File: config.mk
export PLATFORM = ihp-sg13g2
export DESIGN_NAME = sd_read_sequencer
export DESIGN_NICKNAME = d
export VERILOG_FILES = /design/src/rtl/sd_pkg.sv /design/src/rtl/sd_word_fifo.sv /design/src/rtl/sd_read_sequencer.sv
export SDC_FILE = /design/constraint.sdc
export NUM_CORES = 1
export LEC_CHECK = 0
export BUFFER_PORTS_ARGS = -buffer_cell sg13g2_buf_2
export CORE_AREA = 22 22 180 245
export CTS_BUF_LIST = sg13g2_buf_2 sg13g2_buf_4 sg13g2_buf_8
export CTS_CLUSTER_SIZE = 4
export DETAILED_ROUTE_END_ITERATION = 16
export DIE_AREA = 0 0 202 267
export HOLD_SLACK_MARGIN = 0.06
export PLACE_DENSITY = 0.77
export SETUP_SLACK_MARGIN = 0.3
export SLEW_MARGIN = 20
export SYNTH_ARGS = -nofsm -noshare
export SYNTH_HDL_FRONTEND = slang
export SYNTH_HIERARCHICAL = 1
export SYNTH_SLANG_ARGS = --single-unit
File: constraint.sdc
create_clock -name clk -period 1.8 [get_ports clk]
set_clock_uncertainty 0.1 [all_clocks]
set_input_delay 0.09 -clock clk [delete_from_list [all_inputs] [get_ports clk]]
set_output_delay 0.09 -clock clk [all_outputs]
set_load 0.02 [all_outputs]
File: src/rtl/sd_pkg.sv
// sd_pkg: shared types and constants for the SD read sequencer
package sd_pkg;
  localparam int SD_WORD_W = 32;
  localparam int SD_BLOCK_BYTES = 512;
  localparam int DEF_WORDS_PER_BLOCK = SD_BLOCK_BYTES / (SD_WORD_W / 8);
  typedef enum logic [2:0] {IDLE, SETADDR, READ, DRAIN, FINISH} state_e;
endpackage

File: src/rtl/sd_word_fifo.sv
// sd_word_fifo: DEPTH x word synchronous FIFO, head word always visible on data_o
module sd_word_fifo import sd_pkg::*; #(
  parameter int DEPTH = 4
) (
  input  logic                   clk,
  input  logic                   reset,
  input  logic                   push_i,
  input  logic                   pop_i,
  input  logic [SD_WORD_W-1:0]   data_i,
  output logic [SD_WORD_W-1:0]   data_o,
  output logic [$clog2(DEPTH):0] count_o,
  output logic                   full_o,
  output logic                   empty_o
);
  localparam int AW = $clog2(DEPTH);
  logic [SD_WORD_W-1:0] mem_q [DEPTH];
  logic [AW-1:0] wr_q, rd_q;
  logic [AW:0] cnt_q;
  logic wr, rd;
  assign empty_o = cnt_q == '0;
  assign full_o = cnt_q == (AW+1)'(DEPTH);
  assign count_o = cnt_q;
  assign data_o = mem_q[rd_q];
  assign rd = pop_i & ~empty_o;
  // a push into a full FIFO is legal only when the head leaves in the same cycle
  assign wr = push_i & (~full_o | rd);
  always_ff @(posedge clk) begin
    if (reset) begin
      for (int i = 0; i < DEPTH; i++) mem_q[i] <= '0;
      wr_q <= '0;
      rd_q <= '0;
      cnt_q <= '0;
    end else begin
      if (wr) mem_q[wr_q] <= data_i;
      wr_q <= wr_q + AW'(wr);
      rd_q <= rd_q + AW'(rd);
      cnt_q <= cnt_q + (AW+1)'(wr) - (AW+1)'(rd);
    end
  end
endmodule

File: src/rtl/sd_read_sequencer.sv
// sd_read_sequencer: issues one set-address then streams helper words through a
// small buffer, reading the helper only when the buffer can take the word.
module sd_read_sequencer import sd_pkg::*; #(
  parameter int WORDS_PER_BLOCK = DEF_WORDS_PER_BLOCK,
  parameter int CNT_W = 16,
  parameter int BUF_DEPTH = 4
) (
  input  logic                 clk,
  input  logic                 reset,
  input  logic                 req_valid,
  output logic                 req_ready,
  input  logic [SD_WORD_W-1:0] req_addr,
  input  logic [CNT_W-1:0]     req_blocks,
  output logic                 out_valid,
  input  logic                 out_ready,
  output logic [SD_WORD_W-1:0] out_data,
  output logic                 done,
  output logic                 sd_set_addr,
  output logic [SD_WORD_W-1:0] sd_addr,
  output logic                 sd_ren,
  input  logic [SD_WORD_W-1:0] sd_data
);
  localparam int REM_W = CNT_W + $clog2(WORDS_PER_BLOCK);
  localparam int AW = $clog2(BUF_DEPTH);
  state_e state_q, state_d;
  logic [REM_W-1:0] rem_q, rem_d;
  logic [SD_WORD_W-1:0] addr_q, addr_d;
  logic [AW:0] count;
  logic full, empty, pop;
  sd_word_fifo #(.DEPTH(BUF_DEPTH)) u_fifo (
    .clk(clk), .reset(reset), .push_i(sd_ren), .pop_i(out_ready), .data_i(sd_data),
    .data_o(out_data), .count_o(count), .full_o(full), .empty_o(empty)
  );
  assign out_valid = ~empty;
  assign pop = out_valid & out_ready;
  assign sd_addr = addr_q;
  always_comb begin
    state_d = state_q;
    rem_d = rem_q;
    addr_d = addr_q;
    req_ready = state_q == IDLE;
    sd_set_addr = state_q == SETADDR;
    done = state_q == FINISH;
    // occupancy after this cycle's pop stays below depth
    sd_ren = state_q == READ && rem_q != '0 && (!full || pop);
    case (state_q)
      IDLE: if (req_valid) begin
        addr_d = req_addr;
        rem_d = REM_W'(req_blocks) * REM_W'(WORDS_PER_BLOCK);
        state_d = req_blocks == '0 ? FINISH : SETADDR;
      end
      SETADDR: state_d = READ;
      READ: begin
        rem_d = rem_q - REM_W'(sd_ren);
        state_d = rem_d == '0 ? DRAIN : READ;
      end
      DRAIN: state_d = (empty || (count == (AW+1)'(1) && pop)) ? FINISH : DRAIN;
      FINISH: state_d = IDLE;
      default: state_d = IDLE;
    endcase
  end
  always_ff @(posedge clk) begin
    if (reset) begin
      state_q <= IDLE;
      rem_q <= '0;
      addr_q <= '0;
    end else begin
      state_q <= state_d;
      rem_q <= rem_d;
      addr_q <= addr_d;
    end
  end
endmodule

==> summary.md, run 1 <==
| Metric | Value |
|---|---|
| Outcome | finished with violations |
| Violated checks | max-fanout violations |
| GRT Util Overall | 10.48% |
| Wire per inst | 27.43 um |
| Slew Viols, Final | 0 |
| Clk root buf | buf_8 |
| Metal3 routed WL | roughly 18 mm |
| Syn avg cell area | 17.37 sq um |
| Port-buffer cells | 152 |
| Synth top area share | 52.35% |
| H-tree levels | 5 |
| Post-Place Cell Area | 21830 sq um |
| Sink Count | 193 |
| Initial antenna violation count | 0 |
| Max-fanout violation count | 1 |
| Grt total ovfl | 0 |
| Cell taking the most area after synthesis | dfrbpq_1 |
| Min-delay src | reset |
| Number of max-cap violations | 0 |
| Critical-path top delay cell | or4_1 |
| Vias | 9475 |
| Die Span Y | 267 um |
| Cell count after synthesis | ~1000 |
| F_max | 587.1 MHz |
| Pleak | ~0.74 uW |
| Fin worst setup slack | 96.73 ps |
| Vias/cell | 5.806 |
| Filler instances | roughly 1300 |
| CTS buffer count | 49 |
| Unique masters post-synth | 38 |
| Synth Register Bits | 193 |
| Hold path endpoint | u_fifo/mem_q[1][25]$_SDFFCE_PN0P_ |
| Net count, final | approximately 1700 |
| Endpoints failing hold | 0 |
| Yosys warnings | 4 |
| Place WS | -51.47 ps |
| Hold WC Path Type | primary input to flip-flop |
| Starting density of the core | 52.17% |
| Pwr/cell area | approximately 400 nW/um^2 |
| Worst Path Max Fanout | 8 |
| Routed WL | 44.77 mm |
| CTS clk-pin slew, worst paths | 30 ps |
| IO Count | 153 |
| Most frequent cell after synthesis | nand2_1 |
| Worst Path Arrival | 1780 ps |
| DRT Metal2 WL | 24.71 mm |
| Core region area | 34620 sq um |
| Die width | 202 um |
| TritonRoute pass-1 iters | 4 |
| Critical R2R Capture | u_fifo/mem_q[2][18]$_SDFFCE_PN0P_ |
| Fin crit period | between 1500 and 2000 ps |
| Synth top cells by count | nand2_1, dfrbpq_1, a21oi_1, nor2b_1, buf_1 |
| Rows | 58 |
| Unrepaired setup endpoints after global routing | yes |
| Setup crit end kind | flip-flop |
| Hold_ws | ~96 ps |
| Vias in the first global route | 9457 |
| Tap Count | 0 |
| Seq/Total Area, Yosys | 52.35% |
| Crit share post-route | 94.63% |
| Fraction of final layout cells sized beyond drive strength 1 | 32.66% |
| Largest cells by area after synthesis | dfrbpq_1, nand2_1, a21oi_1 |
| Final instance area | 26490 sq um |
| Slew HR | 90.20% |
| Metal4 routed WL | 2.078 mm |
| Clock Path Buffers | 3 |
| Post-route DRC violation count | 0 |
| Reg2Reg Setup Slack | just under 100 ps |
| Reg2reg start | rem_q[8]$_SDFFE_PP0P_ |
| Overall power | between 10000 and 15000 uW |
| Reg2Reg Depth | 11 |
| Critical Path RT | between 1500 and 2000 ps |
| Critical Path, Cell by Cell | or4_1, nor2_2, nand4_1, and2_2, nand3b_1, buf_1, a21o_1, buf_8, buf_16, nand2_2, a21oi_2 |
| Largest net degree at the start of global routing | 17 |
| Die ar. | 53930 sq um |
| Setup Viol. Count Final | 0 |
| Post-DP HPWL | a little under 30 mm |
| DRT antenna net count | 0 |
| Clk Latency, worst-skew pair | 310 ps |
| Max VDD drop | about 5.5 mV |
| Startpoint Class | flip-flop |
| Crit path kind | flip-flop to flip-flop |
| Ant. Diodes | 0 |
| Cells on Worst Hold Path | 3 |
| Layout area overhead | 46.66% |
| CTS tree | done |
| DRT iter0 DRCs | 649 |
| Most used DFF post-synth | dfrbpq_1 |
| RD Place Congestion | 0.5980 |
| Crit-path max cell delay | 250 ps |
| Global-route wire length before repair | around 66 mm |
| Slew of the pin with the lowest slew margin | 245.7 ps |
| Mapped Area | between 15000 and 20000 sq um |
-- per-stage QoR --
| step | instances | util [%] | setup TNS [ps] |
|---|---|---|---|
| floorplan | 1231 | - | 0 |
| global placement | 1439 | 63.05 | 0 |
| detailed placement | 1439 | 63.05 | -260.8 |
| CTS | 1608 | 74.28 | 0 |
| global route | 1632 | 76.51 | 0 |
| finish | 1632 | 76.51 | 0 |
-- kinds of logic (layout without fill, tap and decap cells) --
family | count (synthesis) | after routing | share of synthesized area (%)
other | 2 | 193 | 0.08036
flip-flops | 193 | 193 | 52.35
multiplexers | 68 | 68 | 10.37
AO/OA/AOI/OAI | 194 | 194 | 10.28
AND/OR/NAND/NOR | 472 | 472 | 21.37
XOR/XNOR | 10 | 10 | 0.8036
buffers and inverters | 101 | 502 | 4.761
-- sequential cells by signal, summed over array words and instances, names as in the netlist --
register,cells
u_fifo/mem_q,128
u_fifo/count_o,3
rem_q,23
state_q,3
u_fifo/rd_q,2
u_fifo/wr_q,2
sd_addr,32
-- area by class of cell --
cell class                 instances  area (sq um)  share of cell area, %
multi-input combinational        744          8765                  33.09
inverter                          19         108.9                 0.4110
clock buffer                      50          1165                  4.397
tie                              193          1401                  5.288
sequential                       193          9475                  35.77
clock inverter                     1         5.443                0.02055
timing repair buffer             432          5570                  21.03
-- per-layer routing --
layer | GRT usage [%] | part of all wire [%] | up-vias
Metal5 | 0 | 0.013 | -
Metal4 | 0.08934 | 4.6 | 4
Metal3 | 15.01 | 40 | 308
Metal2 | 28.35 | 55 | 4424
Metal1 | - | - | 4739
-- critical path, delay by kind of cell (launching register included) --
| kind | cells | cell delay [ps] |
|---|---|---|
| flip-flops | 1 | 210 |
| buffers and inverters | 3 | 280 |
| AND/OR/NAND/NOR | 6 | 790 |
| AO/OA/AOI/OAI | 2 | 200 |
-- worst max path at each step --
stage | start | to | cells after the start
after detailed placement | u_fifo/count_o[0]$_SDFF_PP0_ | u_fifo/mem_q[1][5]$_SDFFCE_PN0P_ | 10
after CTS | rem_q[22]$_SDFFE_PP0P_ | u_fifo/mem_q[2][0]$_SDFFCE_PN0P_ | 11
after global placement | u_fifo/count_o[0]$_SDFF_PP0_ | u_fifo/mem_q[1][11]$_SDFFCE_PN0P_ | 10
after global routing | rem_q[22]$_SDFFE_PP0P_ | u_fifo/mem_q[1][4]$_SDFFCE_PN0P_ | 11
final | rem_q[8]$_SDFFE_PP0P_ | u_fifo/mem_q[2][18]$_SDFFCE_PN0P_ | 11
after floorplan | u_fifo/count_o[1]$_SDFF_PP0_ | u_fifo/mem_q[0][10]$_SDFFCE_PN0P_ | 13
-- timing repair --
| action | in CTS | in global routing |
|---|---|---|
| endpoints found under the hold margin | 178 | 0 |
| hold buffers | 82 | 0 |
| setup buffers | 36 | 24 |
| endpoints found under the setup margin | 186 | 203 |
| cloned | 0 | 0 |
| gates resized for setup | 133 | 94 |
| pin swaps | 20 | 23 |
-- where the power goes --
group / switching [uW] / total [uW] / internal [uW]
combinational: 652 / 1290 / 636
clock: 1220 / 3230 / 2010
sequential: 72.8 / 6100 / 6030
total: 1950 / 10600 / 8670
-- cell usage in the layout (no fill, tap or decap), drive strengths merged, types with 31 or more instances in the layout --
| cell type | n |
|---|---|
| mux4 | 32 |
| dfrbpq | 193 |
| tiehi | 193 |
| nor2b | 74 |
| nand2 | 275 |
| mux2 | 36 |
| a21oi | 149 |
| buf | 400 |
| dlygate4sd3 | 82 |
| nor2 | 31 |
(Power assumes the default switching activity.)
==> inputs of run 2 (changes only) <==
--- a/config.mk
+++ b/config.mk
@@ -6,13 +6,13 @@
 export NUM_CORES = 1
 export LEC_CHECK = 0
 export BUFFER_PORTS_ARGS = -buffer_cell sg13g2_buf_2
-export CORE_AREA = 22 22 180 245
+export CORE_AREA = 22 22 184 251
 export CTS_BUF_LIST = sg13g2_buf_2 sg13g2_buf_4 sg13g2_buf_8
 export CTS_CLUSTER_SIZE = 4
 export DETAILED_ROUTE_END_ITERATION = 16
-export DIE_AREA = 0 0 202 267
+export DIE_AREA = 0 0 206 273
 export HOLD_SLACK_MARGIN = 0.06
-export PLACE_DENSITY = 0.77
+export PLACE_DENSITY = 0.74
 export SETUP_SLACK_MARGIN = 0.3
 export SLEW_MARGIN = 20
 export SYNTH_ARGS = -nofsm -noshare
==> run 2 against run 1 <==
Compared with the run above: the flow still finishes with violations (max-fanout violations); flip-flop and latch count unchanged; critical path depth down 2; register-to-register slack better by 30 ps; critical path type unchanged; largest cell class unchanged; critical endpoint is now u_fifo/mem_q[2][21]$_SDFFCE_PN0P_; combinational power down 5%; highest routed layer is now Metal4; wire length down 6.4%; clock-buffer cell count up 2; worst setup slack better by 33 ps; global-route usage down 0.68 points; sequential share of layout area up 0.95 points.
==> summary.md, run 2 (synthesis results as in run 1) <==
| Metric | Value |
|---|---|
| Startpoint Class | flip-flop (unchanged) |
| Reg2Reg Depth | 9 (was 11) |
| Tap Count | 0 (unchanged) |
| Wire per inst | 26.03 um (was 27.43 um) |
| Metal3 routed WL | 17.51 mm (was 17.98 mm) |
| Post-DP HPWL | 29.58 mm (was 29.80 mm) |
| Die width | 206 um (was 202 um) |
| H-tree levels | 5 (unchanged) |
| Critical Path, Cell by Cell | or4_1, nor4_2, nand4_1, and2_2, nand3b_1, a21o_2, buf_8, nand2_2, a21oi_2 (was or4_1, nor2_2, nand4_1, and2_2, nand3b_1, buf_1, a21o_1, buf_8, buf_16, nand2_2, a21oi_2) |
| Largest Register | u_fifo/mem_q (unchanged) |
| Worst path top cell family by delay | simple AND/OR/NAND/NOR gates (unchanged) |
| Slew HR | 88.28% (was 90.20%) |
| Grt total ovfl | 0 (unchanged) |
| F_max | 598.9 MHz (was 587.1 MHz) |
| Slew Viols, Final | 0 (unchanged) |
| Worst path bufs/invs | 1 (was 3) |
| Levels on crit path | 9 (was 11) |
| Rows | 60 (was 58) |
| Vias | 9071 (was 9475) |
| Max reg flops | 128 (unchanged) |
| Global-route wire length before repair | 64.27 mm (was 66.32 mm) |
| Max-fanout violation count | 1 (unchanged) |
| Violated checks | max-fanout violations (unchanged) |
| Post-Layout Cell Count | 1609 (was 1632) |
| Pwr/cell area | 410.0 nW/um^2 (was 400.8 nW/um^2) |
| Worst Path Max Fanout | 6 (was 8) |
| Endpoints failing hold | 0 (unchanged) |
| Routed WL | 41.89 mm (was 44.77 mm) |
| Pleak | 0.8838 uW (was 0.7378 uW) |
| Clk root buf | buf_8 (unchanged) |
| Port-buffer cells | 152 (unchanged) |
| Fin worst setup slack | 130.2 ps (was 96.73 ps) |
| Cells on Worst Hold Path | 5 (was 3) |
| Post-Place Cells | 1432 (was 1439) |
| Metal4 routed WL | 1.310 mm (was 2.078 mm) |
| Starting density of the core | 49.23% (was 52.17%) |
| DRT iter0 DRCs | 516 (was 649) |
| IO Count | 153 (unchanged) |
| Die ar. | 56240 sq um (was 53930 sq um) |
| Fin crit period | 1670 ps (was 1703 ps) |
| Setup crit end kind | flip-flop (unchanged) |
| CTS buffer count | 49 (unchanged) |
| TritonRoute pass-1 iters | 5 (was 4) |
| Clock Path Buffers | 3 (unchanged) |
| Unrepaired setup endpoints after global routing | yes (unchanged) |
| Net count, final | 1691 (was 1716) |
| Die Span Y | 273 um (was 267 um) |
| Crit path kind | flip-flop to flip-flop (unchanged) |
| Most common cell after layout, fill and taps aside | tiehi (unchanged) |
| Clk Latency, worst-skew pair | 310 ps (about the same) |
| DRT antenna net count | 0 (unchanged) |
| Number of max-cap violations | 0 (unchanged) |
| Sink Count | 193 (unchanged) |
| Layout area overhead | 42.93% (was 46.66%) |
| Hold WC Path Type | primary input to flip-flop (unchanged) |
| Outcome | finished with violations (unchanged) |
| Place WS | 34.80 ps (was -51.47 ps) |
| RD Place Congestion | 0.5584 (was 0.5980) |
| Worst Path Arrival | 1750 ps (was 1780 ps) |
| DRT Metal2 WL | 23.07 mm (was 24.71 mm) |
| GRT Util Overall | 9.804% (was 10.48%) |
| Vias/cell | 5.638 (was 5.806) |
| Vias in the first global route | 9419 (was 9457) |
| Setup total negative slack | 0 ps (unchanged) |
| CTS tree | done (unchanged) |
| Crit share post-route | 92.77% (was 94.63%) |
| Max VDD drop | 9.657 mV (was 5.490 mV) |
| CTS clk-pin slew, worst paths | 30 ps (about the same) |
| Filler instances | 1586 (was 1340) |
| Post-route DRC violation count | 0 (unchanged) |
| Most frequent cells in the layout | tiehi, dfrbpq_1, nand2_1, buf_2, buf_1 (was tiehi, dfrbpq_1, buf_2, nand2_1, buf_1) |
| Crit-path max cell delay | 210 ps (was 250 ps) |
| Core region area | 36690 sq um (was 34620 sq um) |
| Largest net degree at the start of global routing | 17 (unchanged) |
| Setup Viol. Count Final | 0 (unchanged) |
| Critical-path top delay cell | or4_1 (unchanged) |
| Ant. Diodes | 0 (unchanged) |
| Critical Path RT | 1880 ps (about the same) |
| Slew of the pin with the lowest slew margin | 293.8 ps (was 245.7 ps) |
| Initial antenna violation count | 0 (unchanged) |
| Fraction of final layout cells sized beyond drive strength 1 | 31.08% (was 32.66%) |
## run 2: changes by cell type in the layout (fill, tap and decap cells not counted), moves of 7 or more
cell,delta
buf_8,-9
buf_16,-8
buf_2,-7
nand2_1,+7
nand2_2,-7
## run 2: final cells by class
class                           count  area (sq um)  area share (%)
Sequential cell                   193          9480           36.72
Multi-Input combinational cell    744          8695           33.68
Clock buffer                       52          1183           4.582
Clock inverter                      1         5.443         0.02108
Tie cell                          193          1401           5.426
Inverter                           19         108.9          0.4217
Timing Repair Buffer              407          4944           19.15
## run 2: power breakdown
part	switching (uW)	internal, uW
Sequential	78.9	6030
Clock	1230	2030
Combinational	616	603
Total	1920	8660
## run 2: repair_timing
action,4_1_cts,5_1_grt
hold endpoints to repair,178,0
pin swaps,22,13
gates resized for setup,137,57
hold buffers,83,0
setup buffers,26,15
endpoints found under the setup margin,189,173
gates cloned,0,0
## run 2: layer usage
| metal | global-route usage (%) | part of all wire, % | vias up |
|---|---|---|---|
| Metal1 | - | - | 4689 |
| Metal2 | 25.87 | 55 | 4177 |
| Metal3 | 14.55 | 42 | 205 |
| Metal4 | 0.1112 | 3.1 | 0 |
| Metal5 | 0 | 0 | - |
## run 2: through the flow
step	utilization (%)	instance area (sq um)	hold slack [ps]	total power, uW
after floorplan	-	20240	95.76	6776
after global placement	59.06	21670	163.2	7095
after detailed placement	59.06	21670	170.5	7110
after CTS	69.24	25400	103.9	10550
after global routing	70.37	25820	124.6	10900
final	70.37	25820	128.5	10580
## run 2: final timing paths
check                                       startpoint                                 to  slack (ps)
worst min-delay path                         out_ready          u_fifo/rd_q[0]$_SDFF_PP0_         130
worst max-delay path            rem_q[20]$_SDFFE_PP0P_  u_fifo/mem_q[2][21]$_SDFFCE_PN0P_         130
worst min register to register   rem_q[1]$_SDFFE_PP0P_              rem_q[1]$_SDFFE_PP0P_         190
worst max register to register  rem_q[20]$_SDFFE_PP0P_  u_fifo/mem_q[2][21]$_SDFFCE_PN0P_         130
## run 2: worst register-to-register path: stages, from the launching register on
cell	delay (ps)
dfrbpq_2	180
or4_1	220
nor4_2	120
nand4_1	170
and2_2	190
nand3b_1	90
a21o_2	200
buf_8	140
nand2_2	70
a21oi_2	70
==> inputs of run 3 (changes only) <==
--- a/config.mk
+++ b/config.mk
@@ -6,16 +6,15 @@
 export NUM_CORES = 1
 export LEC_CHECK = 0
 export BUFFER_PORTS_ARGS = -buffer_cell sg13g2_buf_2
-export CORE_AREA = 22 22 184 251
+export CORE_AREA = 22 22 182 248
 export CTS_BUF_LIST = sg13g2_buf_2 sg13g2_buf_4 sg13g2_buf_8
 export CTS_CLUSTER_SIZE = 4
 export DETAILED_ROUTE_END_ITERATION = 16
-export DIE_AREA = 0 0 206 273
+export DIE_AREA = 0 0 204 270
 export HOLD_SLACK_MARGIN = 0.06
 export PLACE_DENSITY = 0.74
 export SETUP_SLACK_MARGIN = 0.3
 export SLEW_MARGIN = 20
 export SYNTH_ARGS = -nofsm -noshare
 export SYNTH_HDL_FRONTEND = slang
-export SYNTH_HIERARCHICAL = 1
 export SYNTH_SLANG_ARGS = --single-unit
==> run 3 against run 2 <==
Compared with the run above: the run still ends with max-fanout violations unresolved; register-to-register slack about the same; design area is 0.35% higher; wire length is 2.3% higher; highest routed layer is now Metal5; utilization grew 2.3 points; combinational power up 100%; synthesized cell count fell by 4.2%; critical endpoint is now rem_q[7]$_SDFFE_PP0P_; global-route usage down 0.062 points; total power is 14% higher.
==> summary.md, run 3 <==
| Metric | Value |
|---|---|
| Vias/cell | 5.866 (was 5.638) |
| F_max | 600.5 MHz (was 598.9 MHz) |
| Setup Viol. Count Final | 0 (unchanged) |
| Critical R2R Capture | rem_q[7]$_SDFFE_PP0P_ (was u_fifo/mem_q[2][21]$_SDFFCE_PN0P_) |
| Top layer in use | Metal5 (was Metal4) |
| Worst Path Max Fanout | 2 (was 6) |
| CTS tree | done (unchanged) |
| Core region area | 35650 sq um (was 36690 sq um) |
| Die ar. | 55080 sq um (was 56240 sq um) |
| Yosys warnings | 1 (was 4) |
| Largest cells by area after synthesis | dfrbpq_1, nand2_1, mux4_1 (was dfrbpq_1, nand2_1, a21oi_1) |
| Most frequent cell after synthesis | nand2_1 (unchanged) |
| Endpoints failing hold | 0 (unchanged) |
| CTS clk-pin slew, worst paths | 30 ps (about the same) |
| Seq/Total Area, Yosys | 53.98% (was 52.35%) |
| Logic pwr share | 20.5% (was 11.5%) |
| DRT antenna net count | 0 (unchanged) |
| CTS buffer count | 49 (unchanged) |
| Tap Count | 0 (unchanged) |
| Reg2Reg Setup Slack | 130 ps (about the same) |
| Outcome | finished with violations (unchanged) |
| Max reg flops | 128 (unchanged) |
| Startpoint Class | flip-flop (unchanged) |
| Slew of the pin with the lowest slew margin | 332.1 ps (was 293.8 ps) |
| Port-buffer cells | 152 (unchanged) |
| Fin crit period | 1665 ps (was 1670 ps) |
| IO Count | 153 (unchanged) |
| Clock Path Buffers | 3 (unchanged) |
| Worst Path Arrival | 1740 ps (was 1750 ps) |
| Most common cell after layout, fill and taps aside | nand2_1 (was tiehi) |
| Fraction of final layout cells sized beyond drive strength 1 | 26.15% (was 31.08%) |
| Syn avg cell area | 17.59 sq um (was 17.37 sq um) |
| TritonRoute pass-1 iters | 5 (unchanged) |
| Vias in the first global route | 9176 (was 9419) |
| Critical Path, Cell by Cell | or4_1, nor4_2, buf_1, buf_1, buf_1, buf_1, buf_1, buf_1, and2_2, nor3_2, mux2_1, o21ai_1 (was or4_1, nor4_2, nand4_1, and2_2, nand3b_1, a21o_2, buf_8, nand2_2, a21oi_2) |
| Number of max-cap violations | 0 (unchanged) |
| Vias | 9310 (was 9071) |
| Mapped Area | 17520 sq um (was 18060 sq um) |
| Reg2reg start | rem_q[17]$_SDFFE_PP0P_ (was rem_q[20]$_SDFFE_PP0P_) |
| Critical Path RT | 1870 ps (was 1880 ps) |
| H-tree levels | 5 (unchanged) |
| Routed WL | 42.84 mm (was 41.89 mm) |
| Hold WC Path Type | primary input to flip-flop (unchanged) |
| Pwr/cell area | 467.0 nW/um^2 (was 410.0 nW/um^2) |
| Largest Register | u_fifo.mem_q (was u_fifo/mem_q) |
| CP startpoint | rem_q[17]$_SDFFE_PP0P_ (was rem_q[20]$_SDFFE_PP0P_) |
| Crit path kind | flip-flop to flip-flop (unchanged) |
| CP dominant cell by count | buf_1 |
| Die width | 204 um (was 206 um) |
| Net Switching | 2540 uW (was 1923 uW) |
| Pint | 9557 uW (was 8660 uW) |
| Net count, final | 1672 (was 1691) |
| Clk Latency, worst-skew pair | 310 ps (about the same) |
| Cell count after synthesis | 996 (was 1040) |
| Most frequent cells in the layout | nand2_1, tiehi, dfrbpq_1, buf_2, o21ai_1 (was tiehi, dfrbpq_1, nand2_1, buf_2, buf_1) |
| Slew HR | 86.75% (was 88.28%) |
| Metal4 routed WL | 2.832 mm (was 1.310 mm) |
| Setup total negative slack | 0 ps (unchanged) |
| Starting density of the core | 49.14% (was 49.23%) |
| Most used DFF post-synth | dfrbpq_1 (unchanged) |
| Ant. Diodes | 0 (unchanged) |
| Sequential Power Share | 53.0% (was 57.7%) |
| Max VDD drop | 8.729 mV (was 9.657 mV) |
| Crit-path max cell delay | 230 ps (was 210 ps) |
| Violated checks | max-fanout violations (unchanged) |
| GRT Util Overall | 9.742% (was 9.804%) |
| Setup crit end kind | flip-flop (unchanged) |
| Slew Viols, Final | 0 (unchanged) |
| Unique masters post-synth | 36 (was 38) |
| Sink Count | 193 (unchanged) |
| Overall power | 12100 uW (was 10580 uW) |
| Cell taking the most area after synthesis | dfrbpq_1 (unchanged) |
| Die Span Y | 270 um (was 273 um) |
| Post-DP HPWL | 28.15 mm (was 29.58 mm) |
| Synth top area share | 53.98% (was 52.35%) |
| Layout area overhead | 47.91% (was 42.93%) |
| Crit share post-route | 92.51% (was 92.77%) |
| Clk root buf | buf_8 (unchanged) |
| Largest net degree at the start of global routing | 17 (unchanged) |
| Clock share of power | 26.5% (was 30.8%) |
| Synth Register Bits | 193 (unchanged) |
| Critical-path top delay cell | or4_1 (unchanged) |
| Initial antenna violation count | 0 (unchanged) |
| DRT Metal2 WL | 23.19 mm (was 23.07 mm) |
| Grt total ovfl | 0 (unchanged) |
| RD Place Congestion | 0.5774 (was 0.5584) |
| Rows | 59 (was 60) |
| Filler instances | 1393 (was 1586) |
| Metal3 routed WL | 16.80 mm (was 17.51 mm) |
| DRT iter0 DRCs | 557 (was 516) |
| Unrepaired setup endpoints after global routing | yes (unchanged) |
| Max-fanout violation count | 1 (unchanged) |
| Sw frac | 21.00% (was 18.17%) |
| Post-route DRC violation count | 0 (unchanged) |
| End point of the critical path | rem_q[7]$_SDFFE_PP0P_ (was u_fifo/mem_q[2][21]$_SDFFCE_PN0P_) |
| Synth top cells by count | nand2_1, dfrbpq_1, o21ai_1, a21oi_1, inv_1 (was nand2_1, dfrbpq_1, a21oi_1, nor2b_1, buf_1) |
| Global-route wire length before repair | 63.07 mm (was 64.27 mm) |
| Reg2Reg Depth | 12 (was 9) |
| Wire per inst | 27.00 um (was 26.03 um) |
| Pleak | 0.8718 uW (was 0.8838 uW) |
-- run 3: cell types whose count changed in the layout (fill, tap and decap cells not counted), moves of 8 or more --
cell	before	now
buf_1	106	95
nor2b_1	71	4
mux2_1	36	2
inv_1	19	46
a22oi_1	3	36
a21oi_1	60	48
nand2_2	98	56
buf_16	11	38
a21oi_2	89	7
buf_8	75	94
o21ai_1	23	123
nand4_1	11	3
nand2_1	177	223
nor3_1	17	9
-- run 3: final cells by class --
class | count | area [sq um] | area share (%)
clock buffers | 49 | 1156 | 4.461
clock inverters | 1 | 5.443 | 0.02101
inverters | 45 | 244.9 | 0.9454
multi-input cells | 670 | 7163 | 27.65
flip-flops and latches | 193 | 9493 | 36.64
tie cells | 193 | 1401 | 5.407
repair buffers | 436 | 6445 | 24.88
-- run 3: power groups by stage --
stage               clock (uW)  combinational (uW)  sequential [uW]
global route              3400                2640             6430
global placement             0                1690             6440
CTS                       3230                2110             6400
finish                    3210                2480             6410
detailed placement           0                1700             6450
floorplan                    0                1130             6450
-- run 3: how the worst min path moves through the flow --
stage / to / from / cells past startpoint
final: sd_addr[18]$_SDFFE_PP0P_ / req_valid / 5
after global routing: sd_addr[18]$_SDFFE_PP0P_ / req_valid / 5
after CTS: sd_addr[18]$_SDFFE_PP0P_ / req_valid / 4
after detailed placement: sd_addr[21]$_SDFFE_PP0P_ / req_addr[21] / 3
after global placement: sd_addr[30]$_SDFFE_PP0P_ / req_addr[30] / 3
after floorplan: u_fifo.mem_q[0][0]$_SDFFCE_PN0P_ / sd_data[0] / 2
-- run 3: through the flow --
stage	util (%)	instances	area (sq um)	hold WS (ps)	setup WS (ps)
final	72.68	1587	25910	90.25	134.8
after global routing	72.68	1587	25910	88.46	49.35
after CTS	68.84	1565	24540	64.43	188.8
after detailed placement	57.88	1382	20630	164.8	44.97
after global placement	57.88	1382	20630	161.0	90.81
after floorplan	-	1188	18910	85.57	303.8
-- run 3: cell families (layout without fill, tap and decap cells) --
group | after synthesis | after routing | synth area share, %
AOI/OAI and AO/OA | 230 | 230 | 12.74
xor gates and xnor gates | 9 | 9 | 0.7459
and+or+nand+nor | 397 | 397 | 18.36
muxes | 34 | 34 | 7.169
buffers and inverters | 132 | 531 | 6.961
other | 1 | 193 | 0.04144
DFF | 193 | 193 | 53.98
-- run 3: routing by layer --
layer	up-vias	GRT usage, %
Metal4	7	0.2817
Metal5	-	0
Metal3	412	14.19
Metal1	4593	-
Metal2	4298	25.86
-- run 3: worst max-delay path: cells and delay by family, from the launching register on --
| kind | cells | cell delay (ps) |
|---|---|---|
| and+or+nand+nor | 4 | 530 |
| AOI/OAI and AO/OA | 1 | 100 |
| buffers and inverters | 6 | 440 |
| DFF | 1 | 190 |
| muxes | 1 | 160 |
-- run 3: repair_timing --
item	CTS	global route
hold endpoints to repair	183	0
setup buffers	50	22
resized for setup	111	152
endpoints found under the setup margin	182	206
hold buffers	83	0
pin swaps	89	103
